## config.mk

```make
export PLATFORM = asap7
export DESIGN_NAME = uart_tx_scheduler
export DESIGN_NICKNAME = d
export VERILOG_FILES = /design/src/rtl/uart_tx_scheduler.sv
export SDC_FILE = /design/constraint.sdc
export NUM_CORES = 1
export LEC_CHECK = 0
export BUFFER_PORTS_ARGS = -buffer_cell BUFx2_ASAP7_75t_R
export CORE_ASPECT_RATIO = 0.7
export CORE_UTILIZATION = 30
export CORNER = BC
export CTS_CLUSTER_DIAMETER = 15
export DETAILED_ROUTE_END_ITERATION = 16
export GPL_TIMING_DRIVEN = 0
export PLACE_DENSITY = 0.56
export SLEW_MARGIN = 25
export SYNTH_ARGS = -nofsm -noshare
export SYNTH_HDL_FRONTEND = slang
export SYNTH_SLANG_ARGS = --single-unit
export TNS_END_PERCENT = 100
```

## constraint.sdc

```tcl
# times in ps, capacitances in fF
create_clock -name clk -period 249 [get_ports clk]
set_input_delay 0 -clock clk [delete_from_list [all_inputs] [get_ports clk]]
set_output_delay 0 -clock clk [all_outputs]
set_load 1 [all_outputs]
```

## src/rtl/uart_tx_scheduler.sv

```systemverilog
// uart_tx_scheduler: round-robin merge of two byte producers into the TX FIFO,
// plus a drain FSM that feeds the UART transmitter with gap and ack timeout.
`timescale 1ns/1ps
module uart_tx_scheduler #(
    parameter int WIDTH       = 8,
    parameter int GAP_CYCLES  = 2,
    parameter int ACK_TIMEOUT = 16,
    parameter int CNT_WIDTH   = 16
) (
    input  logic                 clk,
    input  logic                 rst,
    input  logic                 en,
    input  logic                 in0_valid,
    input  logic [WIDTH-1:0]     in0_data,
    output logic                 in0_ready,
    input  logic                 in1_valid,
    input  logic [WIDTH-1:0]     in1_data,
    output logic                 in1_ready,
    output logic                 fifo_wr_en,
    output logic [WIDTH-1:0]     fifo_din,
    input  logic                 fifo_full,
    output logic                 fifo_rd_en,
    input  logic [WIDTH-1:0]     fifo_dout,
    input  logic                 fifo_empty,
    output logic                 tx_start,
    output logic [WIDTH-1:0]     tx_data,
    input  logic                 tx_busy,
    output logic [CNT_WIDTH-1:0] sent_count,
    output logic [CNT_WIDTH-1:0] drop_count,
    output logic                 timeout_err
);

    localparam int TW = $clog2(ACK_TIMEOUT + 1);
    localparam int GW = (GAP_CYCLES > 0) ? $clog2(GAP_CYCLES + 1) : 1;

    typedef enum logic [2:0] {
        S_IDLE,
        S_SETTLE,
        S_LOAD,
        S_WAIT_ACK,
        S_BUSY,
        S_GAP
    } state_t;

    state_t               state_q, state_d;
    logic                 rr_q, rr_d;
    logic                 grant1;
    logic [WIDTH-1:0]     tx_data_q, tx_data_d;
    logic [CNT_WIDTH-1:0] sent_q, sent_d;
    logic [CNT_WIDTH-1:0] drop_q, drop_d;
    logic                 err_q, err_d;
    logic [TW-1:0]        to_cnt_q, to_cnt_d;
    logic [GW-1:0]        gap_cnt_q, gap_cnt_d;

    // Arbiter: one FIFO write per cycle, ties broken by the rr pointer
    always_comb begin
        grant1     = in1_valid & (~in0_valid | rr_q);
        fifo_wr_en = (in0_valid | in1_valid) & ~fifo_full;
        in0_ready  = fifo_wr_en & ~grant1;
        in1_ready  = fifo_wr_en & grant1;
        fifo_din   = grant1 ? in1_data : in0_data;
        rr_d       = fifo_wr_en ? ~grant1 : rr_q;
    end

    // Drain FSM: next state, counters and the start/pop pulses
    always_comb begin
        state_d    = state_q;
        tx_data_d  = tx_data_q;
        sent_d     = sent_q;
        drop_d     = drop_q;
        err_d      = err_q;
        to_cnt_d   = to_cnt_q;
        gap_cnt_d  = gap_cnt_q;
        tx_start   = 1'b0;
        fifo_rd_en = 1'b0;
        unique case (state_q)
            S_IDLE: begin
                if (en && !fifo_empty) begin
                    state_d = S_SETTLE;
                end
            end
            S_SETTLE: begin
                state_d = S_LOAD;
            end
            S_LOAD: begin
                tx_data_d  = fifo_dout;
                tx_start   = 1'b1;
                fifo_rd_en = 1'b1;
                to_cnt_d   = '0;
                state_d    = S_WAIT_ACK;
            end
            S_WAIT_ACK: begin
                if (tx_busy) begin
                    sent_d  = sent_q + CNT_WIDTH'(1);
                    state_d = S_BUSY;
                end else begin
                    to_cnt_d = to_cnt_q + TW'(1);
                    if (to_cnt_d == TW'(ACK_TIMEOUT)) begin
                        drop_d  = drop_q + CNT_WIDTH'(1);
                        err_d   = 1'b1;
                        state_d = S_IDLE;
                    end
                end
            end
            S_BUSY: begin
                if (!tx_busy) begin
                    gap_cnt_d = '0;
                    state_d   = (GAP_CYCLES == 0) ? S_IDLE : S_GAP;
                end
            end
            S_GAP: begin
                gap_cnt_d = gap_cnt_q + GW'(1);
                if (gap_cnt_d == GW'(GAP_CYCLES)) begin
                    state_d = S_IDLE;
                end
            end
            default: begin
                state_d = S_IDLE;
            end
        endcase
    end

    // State and datapath registers, synchronous reset
    always_ff @(posedge clk) begin
        if (rst) begin
            state_q   <= S_IDLE;
            rr_q      <= 1'b0;
            tx_data_q <= '0;
            sent_q    <= '0;
            drop_q    <= '0;
            err_q     <= 1'b0;
            to_cnt_q  <= '0;
            gap_cnt_q <= '0;
        end else begin
            state_q   <= state_d;
            rr_q      <= rr_d;
            tx_data_q <= tx_data_d;
            sent_q    <= sent_d;
            drop_q    <= drop_d;
            err_q     <= err_d;
            to_cnt_q  <= to_cnt_d;
            gap_cnt_q <= gap_cnt_d;
        end
    end

    assign tx_data     = tx_data_q;
    assign sent_count  = sent_q;
    assign drop_count  = drop_q;
    assign timeout_err = err_q;

endmodule

```

==> results.yml, run 1 <==
status:
  outcome: "finished, final reports clean"
worst_hold_path:
  hold_path_class: "input pin to flop"
detailed_routing:
  drt_wl_total_um: 815
  route.detailed.drc: 0
  dr.pass1.iters: 4
  drt_iter0_drc: 42
  vias: 2930
  viasPerCell: 6.08
  postRouteAntennaNets: 0
  wl_per_cell_um: 1.69
clock_network:
  postCtsSetupBuffers: 0
  insertion_delay_ps: 44
  cts.clk_slew.worst_paths_ps: 21
  cts_sinks: 52
  cts_max_level: 2
  clock_path_buffers: 2
  cts_tree: "done"
  cts_root_buf: "BUFx4"
  cts_buffers: 5
setup_path:
  path_max_fanout: 10
  crit_family: "simple AND/OR/NAND/NOR gates"
  required_ps: 288
  crit_path_start_kind: "flop"
  timing_worst_setup_path_type: "flop to flop"
  crit_buf_inv: 4
  max_stage_delay_ps: 52
  worstPathCellList: "INVx2, OR5x1, BUFx3, OR5x1, BUFx3, OR3x1, AOI21x1, BUFx2"
  arrival_ps: 279
  critPathSlowestCell: "DFFHQNx1"
  r2r_slack_ps: 9
  end_kind: "flop"
sta:
  fin_ws_ps: 8.77
  hold_viol: 0
  maxSlewHeadroom_pct: 84.9
  rsz0062_at_grt: "no"
  worstMarginPinSlew_ps: 48.4
  tns_ps: 0
  hold_ws_ps: 1.99
  drv_slew: 0
  setup_viol: 0
  clock.fmax_mhz: 4160
  finalCritPeriodShare_pct: 96.5
  fin_crit_ps: 240
  finClkSkew_ps: 2.17
placed_design:
  dpl.cell_count: 458
  post-dp-hpwl_um: 629
  gp_congestion: 0.528
  place_ws_ps: 23.3
  port_buffers: 84
cells_and_area:
  mostFrequentLayoutCell: "BUFx2"
  final_cell_mix: "109 x BUFx2, 52 x DFFHQNx1, 51 x INVx1"
  drive_above_1_share_pct: 49.3
  antenna_cells: 0
  fin_cells: 482
  syn2layout_area_growth_pct: 26.3
  fin_nets: 446
  fillers: 653
run:
  maxCapViolCount: 0
grt:
  grt_pass1_vias: 2870
  grt_pass1_wl_um: 1310
  gr-usage-all-layers_pct: 5.62
  gr-total-overflow: 0
  grt_max_degree: 15
power_and_ir_drop:
  powerDensity_nw_per_um2: 14600
  peakVddDrop_v: 0.00332
  p_total_w: 0.000708
  leakagePower_nw: 32.0
floorplanning:
  pin_count: 86
  start_util_pct: 31.1
  die_w_um: 15.5
  die_area_um2: 178
  die_y_um: 11.5
  core_um2: 123
  row_count: 34
synth:
  synth_top_area_cell: "DFFHQNx1"
  syn_area_um2: 38.3
  syn_area_per_cell_um2: 0.125
  mappedNetlistNets: 338
  synth_ff_type: "DFFHQNx1"
  ys_types: 30
  ys.warnings.count: 1
  ys_seq_elements: 52
  synth_area_leaders: "DFFHQNx1 40%, AND2x2 6.4%, XNOR2x2 6.3%"
  synthArstFlopShare_pct: 0
  synth_top_cell_area_share_pct: 39.6
  synth_cells: 306
  synth_seq_area_share_pct: 39.6
[registers in the layout (all words and copies together), names as in the netlist]
| signal | flops |
|---|---|
| drop_count | 16 |
| sent_count | 16 |
| tx_data | 8 |
| to_cnt_q | 5 |
| state_q | 3 |
| gap_cnt_q | 2 |
| rr_q | 1 |
| timeout_err | 1 |
[synthesized netlist by cell type, types with 2 or more instances]
cell type  count
XNOR2x2       15
INVx1         51
AND2x4         2
OA22x2         2
OR5x1         10
DFFHQNx1      52
OR2x2         16
OR3x1         16
BUFx3          3
OA211x2       10
AND2x2        28
AND3x2         2
NOR2x1         7
AND4x1         2
AND3x1        12
NAND2x1       16
OA21x2         4
AO21x1        13
BUFx2          8
AOI21x1        7
OAI21x1       10
OR4x1         10
XNOR2x1        3
[layer usage]
metal / wire length [um] / global-route usage, % / part of all wire (%)
M2: 362 / 13.4 / 44
M3: 345 / 9.63 / 42
M4: 50 / 2.22 / 6.1
M5: 57 / 2.46 / 7.0
M6: 0 / 0 / 0
M7: 0 / 0 / 0
[worst reg2reg max path: stages, from the launching register on]
cell and delay, ps:
DFFHQNx1 52, INVx2 22, OR5x1 35, BUFx3 20, OR5x1 36, BUFx3 20
OR3x1 26, AOI21x1 9, BUFx2 15
[cell families after synthesis]
group | count (synthesis) | share of synthesized area, %
flops | 52 | 39.6
xor+xnor | 18 | 7.65
buf+inv | 65 | 9.24
compound gates | 47 | 13.5
simple gates | 124 | 30.1
[layout make-up]
| type | count | area (um^2) | area share, % |
|---|---|---|---|
| multi-input cells | 189 | 19.6 | 40.5 |
| flip-flops and latches | 52 | 15.2 | 31.3 |
| repair buffers | 101 | 7.36 | 15.2 |
| inverters | 52 | 2.29 | 4.73 |
| well taps | 68 | 1.98 | 4.10 |
| plain buffers | 13 | 1.25 | 2.59 |
| clock buffers | 7 | 0.744 | 1.54 |
[report_power, final]
group | leakage (nW) | internal [W] | switching, W
clock | 0.554 | 0.0000680 | 0.0000997
combinational | 22.9 | 0.0000969 | 0.0000868
sequential | 8.56 | 0.000350 | 0.00000735
[final timing paths]
check | cells after the start | start | to
worst min register to register | 1 | timeout_err | timeout_err
worst max-delay path | 8 | state_q[2] | sent_count[8]
worst min-delay path | 5 | fifo_full | rr_q
worst max register to register | 8 | state_q[2] | sent_count[8]
[repair_timing]
item,in CTS,in global routing
endpoints found under the hold margin,18,0
hold buffers,17,0
resized for setup,0,0
[metrics by stage]
step           area, um^2  utilization [%]
2_1_floorplan        38.3                -
3_3_place_gp         46.4             37.6
3_5_place_dp         46.4             37.6
4_1_cts              48.4             39.2
5_1_grt              48.4             39.2
6_report             48.4             39.2
No activity file was read; power rests on OpenSTA's default activity.
==> run 2, diff against run 1 <==
--- a/config.mk
+++ b/config.mk
@@ -11,7 +11,6 @@
 export CORNER = BC
 export CTS_CLUSTER_DIAMETER = 15
 export DETAILED_ROUTE_END_ITERATION = 16
-export GPL_TIMING_DRIVEN = 0
 export PLACE_DENSITY = 0.56
 export SLEW_MARGIN = 25
 export SYNTH_ARGS = -nofsm -noshare
==> run 2 against run 1 <==
Compared with the run above: sequential share of layout area barely moved; global-route usage fell by 0.25 points; maximum frequency rose by 6.3%; largest power group unchanged.
==> results.yml, run 2 (synthesis results as in run 1) <==
detailed_routing:
  drt_iter0_drc: 54
  wl_per_cell_um: 1.63
  viasPerCell: 6.11
  top_layer_used: "M5"
  route.detailed.drc: 0
  route.m4.wl_um: 54
  dr.pass1.iters: 3
  wl_m3_um: 331
  vias: 2951
  drt_wl_total_um: 785
  postRouteAntennaNets: 0
  m2Wirelength_um: 343
sta:
  tns_ps: 0
  finClkSkew_ps: 3.14
  fin_crit_ps: 226
  rsz0062_at_grt: "no"
  fin_ws_ps: 23.1
  maxSlewHeadroom_pct: 74.9
  clock.fmax_mhz: 4430
  worstMarginPinSlew_ps: 80.3
  setup_viol: 0
  hold_viol: 0
  drv_slew: 0
  finalCritPeriodShare_pct: 90.7
cells_and_area:
  antenna_cells: 0
  fin_cells: 483
  fin_nets: 446
  syn2layout_area_growth_pct: 26.4
  drive_above_1_share_pct: 49.4
  final_cell_mix: "107 x BUFx2, 52 x DFFHQNx1, 51 x INVx1"
  mostFrequentLayoutCell: "BUFx2"
  fin_area_um2: 48.4
setup_path:
  crit_path_start_kind: "flop"
  timing_worst_setup_path_type: "flop to flop"
  path_max_fanout: 17
  worstPathCellList: "OR4x1, OR5x1, BUFx3, OR5x1, XNOR2x2, AND2x4"
  crit_buf_inv: 1
  crit_family: "simple AND/OR/NAND/NOR gates"
  end_kind: "flop"
  arrival_ps: 265
  critPathSlowestCell: "DFFHQNx1"
  required_ps: 288
  crit_top_cell: "OR5x1"
  max_stage_delay_ps: 47
grt:
  grt_pass1_vias: 2833
  grt_max_degree: 29
  grt_pass1_wl_um: 1270
  gr-usage-all-layers_pct: 5.37
  gr-total-overflow: 0
clock_network:
  cts_root_buf: "BUFx4"
  cts_resized: 0
  cts_sinks: 52
  cts_tree: "done"
  clock_path_buffers: 2
  postCtsSetupBuffers: 0
  insertion_delay_ps: 46
  cts_buffers: 5
  cts_max_level: 2
  cts.clk_slew.worst_paths_ps: 23
placed_design:
  port_buffers: 85
  place_ws_ps: 21.6
  post-dp-hpwl_um: 596
  dpl.cell_count: 453
  place_area_um2: 45.9
  gp_congestion: 0.525
floorplanning:
  die_y_um: 11.5
  row_count: 34
  pin_count: 86
  core_um2: 123
  start_util_pct: 31.1
  die_area_um2: 178
  die_w_um: 15.5
power_and_ir_drop:
  p_total_w: 0.000740
  peakVddDrop_v: 0.00401
  powerDensity_nw_per_um2: 15300
  leakagePower_nw: 31.5
run:
  maxCapViolCount: 0
status:
  outcome: "finished, final reports clean"
worst_hold_path:
  hold_path_class: "input pin to flop"
[run 2: final timing paths]
check / startpoint / endpoint / slack, ps / cells past startpoint
worst min-delay path: tx_busy / to_cnt_q[3] / 0.8 / 5
worst max-delay path: to_cnt_q[0] / drop_count[9] / 23 / 6
worst max register to register: to_cnt_q[0] / drop_count[9] / 23 / 6
worst min register to register: to_cnt_q[3] / to_cnt_q[3] / 41 / 1
[run 2: area by class of cell]
cell class              instances  area (um^2)
clock buffers                   6        0.744
clock inverters                 2        0.219
fillers                       597         75.0
inverters                      52         2.29
multi-input cells             189         19.6
flip-flops and latches         52         15.2
well taps                      68         1.98
repair buffers                114         8.41
[run 2: worst min-delay path: cells and delay by family]
family	cells	cell delay (ps)
AND/OR/NAND/NOR	1	9
AO/OA/AOI/OAI	2	22
buffers and inverters	2	27
[run 2: through the flow]
step / hold slack [ps] / utilization (%)
6_report: 0.814 / 39.2
5_1_grt: 0.0534 / 39.2
4_1_cts: 0.203 / 39.0
3_5_place_dp: 22.1 / 37.2
3_3_place_gp: 22.0 / 37.2
2_1_floorplan: 12.3 / -
[run 2: metal layers]
layer  global-route usage [%]  vias to the layer above
M6                          0                        0
M4                       2.04                       67
M5                       2.46                        0
M3                       9.28                      147
M1                          -                     1211
M2                       12.7                     1526
M7                          0                        -
[run 2: timing repair]
action                                  4_1_cts  5_1_grt
endpoints found under the setup margin        0        0
hold endpoints to repair                     18        4
hold buffers                                 18        4
[run 2: report_power, final]
part	total [W]	switching, W	internal (W)	leakage [nW]
logic	0.000182	0.0000844	0.0000981	22.2
registers	0.000358	0.00000849	0.000349	8.56
clock network	0.000200	0.000116	0.0000832	0.788
total	0.000740	0.000209	0.000531	31.5
==> run 3, diff against run 2 <==
--- a/config.mk
+++ b/config.mk
@@ -6,9 +6,11 @@
 export NUM_CORES = 1
 export LEC_CHECK = 0
 export BUFFER_PORTS_ARGS = -buffer_cell BUFx2_ASAP7_75t_R
+export CAP_MARGIN = 20
 export CORE_ASPECT_RATIO = 0.7
 export CORE_UTILIZATION = 30
 export CORNER = BC
+export CTS_BUF_LIST = BUFx4_ASAP7_75t_R BUFx8_ASAP7_75t_R
 export CTS_CLUSTER_DIAMETER = 15
 export DETAILED_ROUTE_END_ITERATION = 16
 export PLACE_DENSITY = 0.56
==> run 3 against run 2 <==
Compared with the run above: highest routed layer unchanged; critical path depth unchanged; global-route usage hardly changed; critical path type unchanged; clock skew decreased by 0.14 ps; critical endpoint unchanged; sequential share of layout area is 0.16 points higher; worst hold slack better by 0.21 ps; sequential power barely moved; setup slack improved by 0.22 ps; non-clock buffer count decreased by 1; clock power decreased by 13%; register-to-register slack about the same; flip-flop and latch count did not move.
==> results.yml, run 3 (synthesis results as in run 1) <==
status:
  outcome: "finished, final reports clean"
clock_network:
  cts_buffers: 5
  cts_sinks: 52
  postCtsSetupBuffers: 0
  cts_max_level: 2
  cts_root_buf: "BUFx4"
  insertion_delay_ps: 45
  cts.clk_slew.worst_paths_ps: 23
  cts_tree: "done"
  clock_path_buffers: 2
floorplanning:
  die_w_um: 15.5
  row_count: 34
  core_um2: 123
  die_area_um2: 178
  pin_count: 86
  die_y_um: 11.5
  start_util_pct: 31.1
detailed_routing:
  wl_m3_um: 332
  route.m4.wl_um: 54
  drt_wl_total_um: 784
  vias: 2929
  dr.pass1.iters: 3
  wl_per_cell_um: 1.63
  postRouteAntennaNets: 0
  m2Wirelength_um: 342
  route.detailed.drc: 0
  drt_iter0_drc: 55
  viasPerCell: 6.08
cells_and_area:
  antenna_cells: 0
  final_cell_mix: "106 x BUFx2, 52 x DFFHQNx1, 51 x INVx1"
  mostFrequentLayoutCell: "BUFx2"
  fin_nets: 445
  syn2layout_area_growth_pct: 25.7
  drive_above_1_share_pct: 49.3
run:
  maxCapViolCount: 0
worst_hold_path:
  min_path_cells: 5
  hold_path_class: "input pin to flop"
setup_path:
  end_kind: "flop"
  timing_worst_setup_path_type: "flop to flop"
  arrival_ps: 265
  critPathSlowestCell: "DFFHQNx1"
  crit_buf_inv: 1
  reg2regPathDepth: 6
  worstPathCellList: "OR4x1, OR5x1, BUFx3, OR5x1, XNOR2x2, AND2x4"
  required_ps: 288
  crit_family: "simple AND/OR/NAND/NOR gates"
  crit_path_start_kind: "flop"
  path_max_fanout: 17
  max_stage_delay_ps: 47
  cp_num_cells: 6
  crit_top_cell: "OR5x1"
sta:
  finalCritPeriodShare_pct: 90.6
  finClkSkew_ps: 3.00
  drv_slew: 0
  hold_ws_ps: 1.03
  hold_viol: 0
  rsz0062_at_grt: "no"
  setup_viol: 0
  tns_ps: 0
  fin_crit_ps: 226
  clock.fmax_mhz: 4430
  maxSlewHeadroom_pct: 74.9
  worstMarginPinSlew_ps: 80.4
grt:
  grt_max_degree: 29
  grt_pass1_vias: 2836
  grt_pass1_wl_um: 1260
  gr-total-overflow: 0
  gr-usage-all-layers_pct: 5.35
placed_design:
  post-dp-hpwl_um: 596
  port_buffers: 85
  gp_congestion: 0.525
power_and_ir_drop:
  peakVddDrop_v: 0.00399
  clkPwrFrac_pct: 24.3
  pwr-share-seq_pct: 50.1
  intPower_w: 0.000505
  leakagePower_nw: 31.3
  powerDensity_nw_per_um2: 14800
  pwr-share-comb_pct: 25.5
  switching_share_pct: 29.3
  power_switching_w: 0.000209
run 3: cell count changes in the layout (fill, tap and decap cells not counted):
cell	delta
INVx2	+1
BUFx2	-1
BUFx12	-1
run 3: path summary, 6_finish.rpt:
kind	from	end	slack, ps
worst max-delay path	to_cnt_q[0]	drop_count[9]	23
worst min-delay path	tx_busy	to_cnt_q[3]	1
worst max register to register	to_cnt_q[0]	drop_count[9]	23
worst min register to register	to_cnt_q[3]	to_cnt_q[3]	41
run 3: worst register-to-register path, delay by kind of cell (launching register included):
kind                      cells  stage delay, ps
and+or+nand+nor               4             125
DFF                           1              47
buffers and inverters         1              24
xor gates and xnor gates      1              23
run 3: area by class of cell:
| type | instances | area (um^2) |
|---|---|---|
| Clock inverter | 3 | 0.277 |
| Tap cell | 68 | 1.98 |
| Inverter | 52 | 2.29 |
| Timing Repair Buffer | 113 | 8.34 |
| Clock buffer | 5 | 0.510 |
| Multi-Input combinational cell | 189 | 19.6 |
| Sequential cell | 52 | 15.2 |
| Fill cell | 601 | 75.2 |
run 3: routing by layer:
layer	vias to the layer above	GRT usage [%]	share of wire (%)
M7	-	0	0
M4	67	2.04	6.9
M6	0	0	0
M5	0	2.39	7.0
M3	144	9.31	42
M2	1509	12.6	44
M1	1209	-	-
run 3: power groups by stage:
| stage | logic (W) | registers (W) | clock network, W |
|---|---|---|---|
| after global routing | 0.000193 | 0.000359 | 0.000186 |
| after detailed placement | 0.000177 | 0.000371 | 0 |
| after CTS | 0.000184 | 0.000358 | 0.000178 |
| final | 0.000182 | 0.000358 | 0.000174 |
| after global placement | 0.000176 | 0.000371 | 0 |
| after floorplan | 0.000127 | 0.000370 | 0 |
run 3: repair_timing:
item                                   CTS  global route
endpoints found under the hold margin   18             3
gates resized for setup                  0             0
hold buffers                            18             3
run 3: stage by stage:
| stage | total power, W | setup slack [ps] | utilization, % | std cells | cell area, um^2 |
|---|---|---|---|---|---|
| after floorplan | 0.000497 | 33.5 | - | 306 | 38.3 |
| after global placement | 0.000548 | 22.8 | 37.2 | 453 | 45.9 |
| after detailed placement | 0.000548 | 21.6 | 37.2 | 453 | 45.9 |
| after CTS | 0.000719 | 24.8 | 38.9 | 479 | 48.0 |
| after global routing | 0.000737 | 19.5 | 39.0 | 482 | 48.2 |
| final | 0.000714 | 23.3 | 39.0 | 482 | 48.2 |
